**config.mk**
```make
export PLATFORM = asap7
export DESIGN_NAME = mmio_debug_master
export DESIGN_NICKNAME = d
export VERILOG_FILES = /design/src/rtl/mmio_debug_master.sv
export SDC_FILE = /design/constraint.sdc
export NUM_CORES = 1
export LEC_CHECK = 0
export ABC_CLOCK_PERIOD_IN_PS = 720
export CAP_MARGIN = 40
export CORE_MARGIN = 1.5
export CORE_UTILIZATION = 65
export CORNER = WC
export CTS_BUF_LIST = BUFx8_ASAP7_75t_R BUFx16f_ASAP7_75t_R
export DETAILED_ROUTE_END_ITERATION = 7
export DONT_BUFFER_PORTS = 1
export GPL_TIMING_DRIVEN = 0
export PLACE_DENSITY_LB_ADDON = 0.15
export SLEW_MARGIN = 20
export SYNTH_ARGS = -nofsm -noshare
export SYNTH_HDL_FRONTEND = slang
export SYNTH_SLANG_ARGS = --single-unit
```
**constraint.sdc**
```tcl
# times in ps, capacitances in fF
create_clock -name clk -period 720 [get_ports clk]
set_input_delay 72 -clock clk [delete_from_list [all_inputs] [get_ports clk]]
set_output_delay 72 -clock clk [all_outputs]
set_load 2 [all_outputs]
```
**src/rtl/mmio_debug_master.sv**
```systemverilog
// mmio_debug_master: byte-stream host commands to single 32-bit MMIO bus accesses; DBG_MASTER_AUTOINC_EN adds the 'N' next-read opcode
module mmio_debug_master #(
  parameter int         GNT_TIMEOUT = 16,
  parameter logic [7:0] ACK_BYTE    = 8'h06,
  parameter logic [7:0] NAK_BYTE    = 8'h15
) (
  input  logic        clk,
  input  logic        rst_n,
  input  logic [7:0]  rxData,
  input  logic        rxValid,
  output logic        rxReady,
  output logic [7:0]  txData,
  output logic        txValid,
  input  logic        txReady,
  output logic        busReq,
  input  logic        busGnt,
  output logic [31:0] memAddress,
  output logic [31:0] memWriteData,
  output logic        memWrite,
  output logic [3:0]  byteMask,
  input  logic [31:0] memReadData,
  output logic        busy
);
  localparam int TW = GNT_TIMEOUT > 1 ? $clog2(GNT_TIMEOUT) : 1;
  typedef enum logic [3:0] {S_CMD, S_ADDR, S_DATA, S_MASK, S_REQ, S_WR, S_RD0, S_RD1, S_RESP} state_t;
  state_t state, state_n;
  logic [1:0] cnt;
  logic op_wr;
  logic [31:0] resp;
  logic [TW-1:0] tcnt;
  logic tx_fire, is_w, is_r, is_n, expired;
  logic [31:0] nxt_addr;
  assign tx_fire = txValid && txReady;
  assign is_w = rxData == 8'h57;
  assign is_r = rxData == 8'h52;
  assign expired = GNT_TIMEOUT != 0 && tcnt == TW'(GNT_TIMEOUT - 1);
`ifdef DBG_MASTER_AUTOINC_EN
  logic [31:0] nxt;
  assign is_n = rxData == 8'h4E;
  assign nxt_addr = nxt;
  // Next sequential read lands one word past the last completed access
  always_ff @(posedge clk or negedge rst_n)
    if (!rst_n) nxt <= '0;
    else if (state == S_WR || state == S_RD1) nxt <= memAddress + 32'd4;
`else
  assign is_n = 1'b0;
  assign nxt_addr = memAddress;
`endif
  // State register; reset discards any command in flight and drops the bus at once
  always_ff @(posedge clk or negedge rst_n)
    if (!rst_n) state <= S_CMD;
    else state <= state_n;
  // Next state and state-decoded handshake/bus controls
  always_comb begin
    state_n = state;
    rxReady = 1'b0;
    busReq = 1'b0;
    memWrite = 1'b0;
    busy = state != S_CMD;
    case (state)
      S_CMD: begin
        rxReady = 1'b1;
        if (rxValid) state_n = (is_w || is_r) ? S_ADDR : is_n ? S_REQ : S_RESP;
      end
      S_ADDR: begin
        rxReady = 1'b1;
        if (rxValid && cnt == 2'd3) state_n = op_wr ? S_DATA : S_REQ;
      end
      S_DATA: begin
        rxReady = 1'b1;
        if (rxValid && cnt == 2'd3) state_n = S_MASK;
      end
      S_MASK: begin
        rxReady = 1'b1;
        if (rxValid) state_n = S_REQ;
      end
      S_REQ: begin
        busReq = 1'b1;
        state_n = busGnt ? (op_wr ? S_WR : S_RD0) : expired ? S_RESP : S_REQ;
      end
      S_WR: begin
        busReq = 1'b1;
        memWrite = 1'b1;
        state_n = S_RESP;
      end
      S_RD0: begin
        busReq = 1'b1;
        state_n = S_RD1;
      end
      S_RD1: begin
        busReq = 1'b1;
        state_n = S_RESP;
      end
      S_RESP: if (tx_fire && cnt == 2'd0) state_n = S_CMD;
      default: state_n = S_CMD;
    endcase
  end
  // Field capture, grant-wait counter and response byte streaming
  always_ff @(posedge clk or negedge rst_n)
    if (!rst_n) begin
      cnt <= '0;
      op_wr <= 1'b0;
      memAddress <= '0;
      memWriteData <= '0;
      byteMask <= '0;
      resp <= '0;
      tcnt <= '0;
      txValid <= 1'b0;
      txData <= '0;
    end else begin
      tcnt <= state == S_REQ ? tcnt + 1'b1 : '0;
      case (state)
        S_CMD: if (rxValid) begin
          cnt <= '0;
          op_wr <= is_w;
          resp <= {NAK_BYTE, 24'h0};
          if (is_n) begin
            memAddress <= nxt_addr;
            byteMask <= 4'hF;
          end
        end
        S_ADDR: if (rxValid) begin
          memAddress <= {memAddress[23:0], rxData};
          cnt <= cnt + 2'd1;
          if (cnt == 2'd3 && !op_wr) byteMask <= 4'hF;
        end
        S_DATA: if (rxValid) begin
          memWriteData <= {memWriteData[23:0], rxData};
          cnt <= cnt + 2'd1;
        end
        S_MASK: if (rxValid) byteMask <= rxData[3:0];
        S_WR: resp <= {ACK_BYTE, 24'h0};
        S_RD1: begin
          resp <= memReadData;
          cnt <= 2'd3;
        end
        S_RESP: if (tx_fire) begin
          txValid <= 1'b0;
          cnt <= cnt - 2'd1;
        end else if (!txValid) begin
          txValid <= 1'b1;
          txData <= resp[31:24];
          resp <= {resp[23:0], 8'h0};
        end
        default: ;
      endcase
    end
endmodule

```
; Yosys cells after proc, flatten, opt, wreduce, memory -nomap -nowiden
; Cells that the tools add are included.
; Widths: inputs -> output; s select.
[word_totals]
register_bits = 120
inputBits = 45
word_cells = 90
[classes]
n_mux = 28
n_reduce_logical = 24
eq_ne = 23
addsub = 3
bitwise = 2
[ops]
columns = cell, count
row1 = $pmux 32 s4, 1
row2 = $mux 32, 3
row3 = $mux 4, 12
row4 = $pmux 4 s8, 1
row5 = $ne 2x2->1 const B, 10
row6 = $eq 4x3->1 const B, 4
row7 = $eq 8x7->1 const B, 2
row8 = $reduce_and 4->1, 3
row9 = $reduce_bool 4->1, 3
row10 = $eq 4x2->1 const B, 2
row11 = $eq 4x4->1 const B, 2
row12 = $mux 2, 4
row13 = $pmux 2 s4, 1
row14 = $pmux 4 s2, 1
row15 = $reduce_or 4->1, 2
row16 = $reduce_and 2->1, 3
row17 = $reduce_and 5->1, 1
row18 = $add 4x1->4 const B, 1
row19 = $eq 4x1->1 const B, 1
row20 = $logic_and 1x1->1, 4
row21 = $logic_not 4->1, 1
row22 = $mux 1, 4
row23 = $reduce_or 2->1, 2
row24 = $mux 3, 1
row25 = 10 further kinds, 11

; Logic depth before layout (Yosys ltp)
; Gate-level depths: netlist (run 1).
[depth]
word_depth = 5
ltp_mapped = 8

; Worst setup path before layout (run 1)
; No wires, ideal clock.
[synth_timing]
path_kind = register to register
start = register state[3]
end = register cnt[0]
setup_slack_ps = 310.5
required_ps = 685.9
stages_incl_launch_ff = 8
arrival_time_ps = 375.3
setup_time_ps = 34.1
path_cell_list = DFFASRHQNx1 > NAND2x2 > INVx3 > BUFx6f > OA211x2 > AO21x1 > NAND2x1 > OA21x2
[synth_between]
elab_chain_cells = 4
[synth_lines]
columns = item, line_no
row1 = start: declaration, 26  ; state_t state, state_n;
row2 = start signal: assignment, 52  ; else state <= state_n;
row3 = $eq 4x2->1 / $eq 4x1->1 (equally long branches), 112  ; case (state)
row4 = $reduce_or 2->1 (no source line), --
row5 = $ne 2x1->1 (no source line) / $reduce_bool 4->1 (equally long branches), --
row6 = $reduce_and 4->1 (no source line), --
row7 = end signal: assignment, 124  ; cnt <= cnt + 2'd1;
row8 = end signal: assignment, 129  ; cnt <= cnt + 2'd1;
row9 = end signal: assignment, 139  ; cnt <= cnt - 2'd1;
row10 = end: declaration, 27  ; logic [1:0] cnt;
; Several ways; a longest one is shown, not always the timed one.
; A chain may end at the register's enable or synchronous reset.

; Worst setup path after layout (run 1)
[layout_timing]
start = register state[2]
end = output memWrite
[layout_between]
elab_chain_cells = 2
[layout_lines]
columns = item, line_no
row1 = $eq 4x3->1, 60  ; case (state)
row2 = $mux 1, 60
row3 = end: declaration, 19  ; output logic memWrite,
; Every way passes these cells.

==> results of run 1 <==
==> per-layer routing <==
metal | up-vias | part of all wire, % | track usage (%)
M7 | - | 0.055 | 0
M6 | 4 | 0 | 0
M5 | 4 | 5.0 | 3.68
M4 | 112 | 15 | 4.68
M3 | 590 | 51 | 22.3
M2 | 3243 | 29 | 21.4
M1 | 2112 | - | -
==> worst min-delay path by stage <==
stage / from / to / slack, ps
floorplan: rst_n / byteMask[0]$_DFFE_PN0P_ / 44
global placement: rst_n / memAddress[27]$_DFFE_PN0P_ / 47
detailed placement: rst_n / memAddress[25]$_DFFE_PN0P_ / 47
CTS: rst_n / memAddress[25]$_DFFE_PN0P_ / 5
global route: rxData[0] / op_wr$_DFFE_PN0P_ / 8
finish: rxData[0] / op_wr$_DFFE_PN0P_ / 11
==> critical path, stage by stage, from the launching register on <==
cell and delay, ps:
DFFASRHQNx1 112, BUFx6f 47, INVx2 21, AND3x4 48, BUFx2 51, AND2x2 47
==> through the flow <==
step	hold WS, ps	setup slack [ps]	cell area (sq um)	total power, mW	utilization [%]
2_1_floorplan	43.8	311	90.8	0.296	-
3_3_place_gp	47.2	275	93.2	0.310	71.8
3_5_place_dp	47.4	272	93.2	0.313	71.8
4_1_cts	5.15	211	103	0.537	79.6
5_1_grt	8.42	197	104	0.556	80.3
6_report	11.0	209	104	0.539	80.3
==> Yosys cell counts, types with 5 or more instances <==
master,n
NAND2x1,55
BUFx2,22
OA21x2,82
NOR2x1,7
AO21x1,27
AO32x1,9
OAI21x1,8
AND3x1,17
OR5x1,5
AND2x2,15
OR3x1,5
BUFx6f,10
AOI21x1,5
AND4x1,6
INVx1,116
DFFASRHQNx1,120
AO221x1,24
==> final cells by class <==
class                      instances  area share, %
sequential                       120           43.6
multi-input combinational        291           29.1
clock buffer                      23           6.10
tie                              120           5.03
inverter                         118           4.99
buffer                            40           4.28
timing repair buffer              47           3.97
tap                               84           2.35
clock inverter                     8          0.517
==> logic make-up (layout without fill, tap and decap cells) <==
kind of cell,count (synthesis),in the layout
compound gates,166,166
buf+inv,158,236
flops,120,120
simple gates,120,120
xor+xnor,5,5
other cells,1,120
==> state kept, by name (all words and copies together), names as in the netlist <==
name	flops
memAddress	32
memWriteData	32
resp	32
txData	8
byteMask	4
state	4
tcnt	4
cnt	2
op_wr	1
txValid	1
==> power groups by stage <==
stage	sequential (mW)	clock [mW]	combinational (mW)
after floorplan	0.165	0	0.131
final	0.165	0.217	0.156
after global routing	0.167	0.225	0.164
after CTS	0.165	0.218	0.154
after global placement	0.166	0	0.143
after detailed placement	0.167	0	0.146
==> flow_summary.ini, run 1 <==
[pwr]
p_seq_share_pct = 30.7
power_density_nw_per_um2 = 5170
p_sw_uw = 166
power_leakage_nw = 1160
max-vdd-ir-drop_v = 0.00294
internal-power_uw = 372
p_sw_share_pct = 30.8
combPwrFrac_pct = 29.0
clockPowerShare_pct = 40.4

[hold_path]
hold_depth = 4
hold_path.class = in -> reg

[clocking]
postCtsSetupBuffers = 0
cts-root-buf = BUFx8
worstSkewPairLatency_ps = 110
h-tree-depth = 4
cts_hold_buf = 43
numCtsBuffers = 17
tritoncts = built
cts.path.max_buffers = 2
cts.reportedPaths.clkPinSlew_ps = 17
clock-sinks = 120

[timing]
fin_tns_setup_ps = 0
fmax_ghz = 1.96
min_period_ps = 511
drv_slew = 0
period_share_pct = 71.0
finalSetupViolCount = 0
rsz0062_at_grt = false
hold_viol = 0
worst_pin_slew_ps = 165
skew_ps = 8.31
slew_headroom_pct = 48.3

[route]
ant_nets = 0
drtIter0Drc = 195
route.m3.wl_microns = 919
drt-wirelength-per-cell_microns = 2.13
firstDrtPassIters = 4
drc_errors = 0
drt-vias-per-instance = 7.13
wl_m4_microns = 267
wirelength_microns = 1810
vias = 6065
wl_m2_microns = 532

[synth]
synth_adder_area_share_pct = 0
yosysTopAreaCellShare_pct = 53.2
ys_types = 37
synthFlopType = DFFASRHQNx1
synth_top_area_cell = DFFASRHQNx1
synth_area_sq_um = 85.6
synth_simple_gate_area_share_pct = 13.2
synth_compound_area_share_pct = 21.4
synth_comb_area_leader = compound AO/OA/AOI/OAI gates
synth_seq_cells = 120
synth.area.top_cells = DFFASRHQNx1 53%, OA21x2 9.8%, INVx1 5.9%
ys_async_sr_fraction_pct = 100
syn_area_per_cell_sq_um = 0.150
synth_cells = 570
yosys_warnings = 1
synth_xor_area_share_pct = 0.937
yosysSeqAreaShare_pct = 53.2

[status]
status = finished clean

[cells_and_area]
syn2layout_area_growth_pct = 21.8
fin_nets = 800
final_cell_mix = 120 x DFFASRHQNx1, 120 x TIEHIx1, 117 x INVx1, 82 x OA21x2, 66 x BUFx2
fin_cells = 851
multi_input_area_sq_um = 30.4
ff_latch_area_sq_um = 45.5
drive_gt1_share_pct = 30.6
antenna_cells = 0
fill_cells = 558

[critical_path]
worstReg2RegStart = state[3]$_DFFE_PN0P_
startpoint_type = flip-flop
reg2reg_to = resp[20]$_DFFE_PN0P_
startpoint = state[2]$_DFFE_PN0P_
worstPathMaxFanout = 10
cp-endpoint = memWrite
critPathRequiredTime_ps = 648
endpoint_kind = primary output
rrSetupSlack_ps = 257
crit_type = reg -> out
r2r.worst_path.cells = 5
arrival_ps = 439

[floorplanning]
die_h_microns = 14.5
rows = 42
io_pins = 126
coreArea_sq_um = 130
dieArea_sq_um = 209
start_util_pct = 65.9
chipWidth_microns = 14.5

[global_route]
groute.usage.overall_pct = 10.6
grt_pass1_wl_microns = 2830
grt_pass1_vias = 5474
grt_max_degree = 121
grt.overflow.total = 0

[run]
cap_violations = 0

[placement]
portBuffers = 0
dp.final_hpwl_microns = 1270
place_congestion = 0.590
dp.cells = 773
Note: power is estimated with default switching activity, not from simulation.
==> run 2: changes to the inputs <==
- ABC_CLOCK_PERIOD_IN_PS: 720 -> 500
- CORE_UTILIZATION: 65 -> 63
- clock period: 720 -> 500 ps (I/O delays scaled with it)
==> run 2 against run 1 <==
Global-route usage is 0.47 points higher. Register-to-register slack got worse by 250 ps. Count of clock-buffer cells in the layout decreased by 4. Critical path depth rose by 2. Wire length rose by 6.3%. Clock power is 35% higher. Non-clock buffer count up 41. Worst hold slack worse by 5.4 ps. Clock skew shrank 0.38 ps.
==> flow_summary.ini, run 2 (synthesized netlist as in run 1, its figures left out) <==
[floorplanning]
rows = 42
dieArea_sq_um = 215
start_util_pct = 65.0
io_pins = 126
coreArea_sq_um = 132
chipWidth_microns = 14.7
die_h_microns = 14.7

[critical_path]
startpoint_type = flip-flop
r2r.worst_path.cells = 7
cp-endpoint = resp[19]$_DFFE_PN0P_
critPathRequiredTime_ps = 574
startpoint = state[3]$_DFFE_PN0P_
crit_type = reg -> reg
arrival_ps = 563
reg2reg_to = resp[19]$_DFFE_PN0P_
worstReg2RegStart = state[3]$_DFFE_PN0P_
rrSetupSlack_ps = 11
worstPathMaxFanout = 10
endpoint_kind = flip-flop

[clocking]
tritoncts = built
worstSkewPairLatency_ps = 110
h-tree-depth = 4
cts-root-buf = BUFx8
numCtsBuffers = 17
clock-sinks = 120
cts.path.max_buffers = 2
cts.reportedPaths.clkPinSlew_ps = 17

[timing]
holdWs_ps = 5.60
fmax_ghz = 2.04
skew_ps = 7.93
fin_tns_setup_ps = 0
period_share_pct = 97.8
rsz0062_at_grt = false
drv_slew = 0
min_period_ps = 489
slew_headroom_pct = 62.2
worst_pin_slew_ps = 121
hold_viol = 0
finalSetupViolCount = 0

[cells_and_area]
fill_cells = 538
fin_cells = 892
ff_latch_area_sq_um = 45.5
syn2layout_area_growth_pct = 24.7
final_cell_mix = 120 x DFFASRHQNx1, 120 x TIEHIx1, 118 x INVx1, 107 x BUFx2, 82 x OA21x2
top_regs = memAddress x32, memWriteData x32, resp x32
antenna_cells = 0
multi_input_area_sq_um = 30.4
drive_gt1_share_pct = 34.0
fin_nets = 841

[route]
vias = 6164
ant_nets = 0
wirelength_microns = 1930
firstDrtPassIters = 4
drt-vias-per-instance = 6.91
drt-wirelength-per-cell_microns = 2.16
drc_errors = 0
drtIter0Drc = 218

[placement]
portBuffers = 0
place_congestion = 0.583
dp.final_hpwl_microns = 1290
dp.cells = 773

[pwr]
finalPower_uw = 783
max-vdd-ir-drop_v = 0.00407
power_leakage_nw = 1210
power_density_nw_per_um2 = 7340

[global_route]
grt_pass1_vias = 5718
grt.overflow.total = 0
grt_max_degree = 121
grt_pass1_wl_microns = 2980
groute.usage.overall_pct = 11.1

[hold_path]
hold_path.class = in -> reg

[status]
status = finished clean

[run]
cap_violations = 0
-- run 2: cell count changes in the layout (fill, tap and decap cells not counted) --
cell	before	now
INVx1	117	118
INVx4	0	1
INVx6	1	0
INVx2	5	8
BUFx2	66	107
BUFx8	8	4
-- run 2: worst max-delay path: stages, from the launching register on --
cell and delay (ps):
DFFASRHQNx1 127, INVx1 65, AO21x1 54, AOI21x1 37
BUFx2 61, AO221x1 46, BUFx2 30, OA21x2 32
-- run 2: power by group --
group	internal (mW)	total (mW)	switching, mW
clock	0.194	0.294	0.0999
sequential	0.216	0.238	0.0225
combinational	0.123	0.251	0.128
-- run 2: metal layers --
| layer | GRT usage (%) | vias to the layer above | wire (microns) |
|---|---|---|---|
| M1 | - | 2194 | - |
| M2 | 21.3 | 3265 | 547 |
| M3 | 23.9 | 579 | 981 |
| M4 | 4.45 | 126 | 281 |
| M5 | 4.65 | 0 | 117 |
| M6 | 0 | 0 | 0 |
| M7 | 0 | - | 0 |
-- run 2: layout make-up --
cell class / instances / share of cell area, %
buffer: 40 / 4.18
clock buffer: 19 / 5.30
clock inverter: 12 / 0.683
inverter: 118 / 4.88
multi-input combinational: 291 / 28.4
sequential: 120 / 42.6
tap: 84 / 2.30
tie: 120 / 4.92
timing repair buffer: 88 / 6.68
-- run 2: metrics by stage --
step	setup slack [ps]	util, %	instance area [sq um]
3_3_place_gp	57.7	70.8	93.2
2_1_floorplan	90.5	-	90.8
6_report	11.0	81.1	107
3_5_place_dp	54.2	70.8	93.2
5_1_grt	1.62	81.1	107
4_1_cts	14.6	80.0	105
-- run 2: worst min path at each step --
| stage | startpoint | endpoint | slack (ps) | cells after the start |
|---|---|---|---|---|
| after global placement | rst_n | memAddress[25]$_DFFE_PN0P_ | 25 | 0 |
| after detailed placement | rst_n | memAddress[25]$_DFFE_PN0P_ | 25 | 0 |
| after global routing | busGnt | state[1]$_DFFE_PN0P_ | 3 | 4 |
| after CTS | memReadData[3] | resp[3]$_DFFE_PN0P_ | 0.05 | 3 |
| final | busGnt | state[1]$_DFFE_PN0P_ | 6 | 4 |
| after floorplan | rst_n | byteMask[0]$_DFFE_PN0P_ | 22 | 0 |
-- run 2: what timing repair did --
action                                 CTS  global route
hold buffers                            78             8
endpoints found under the hold margin  174            30
setup buffers                            0             0
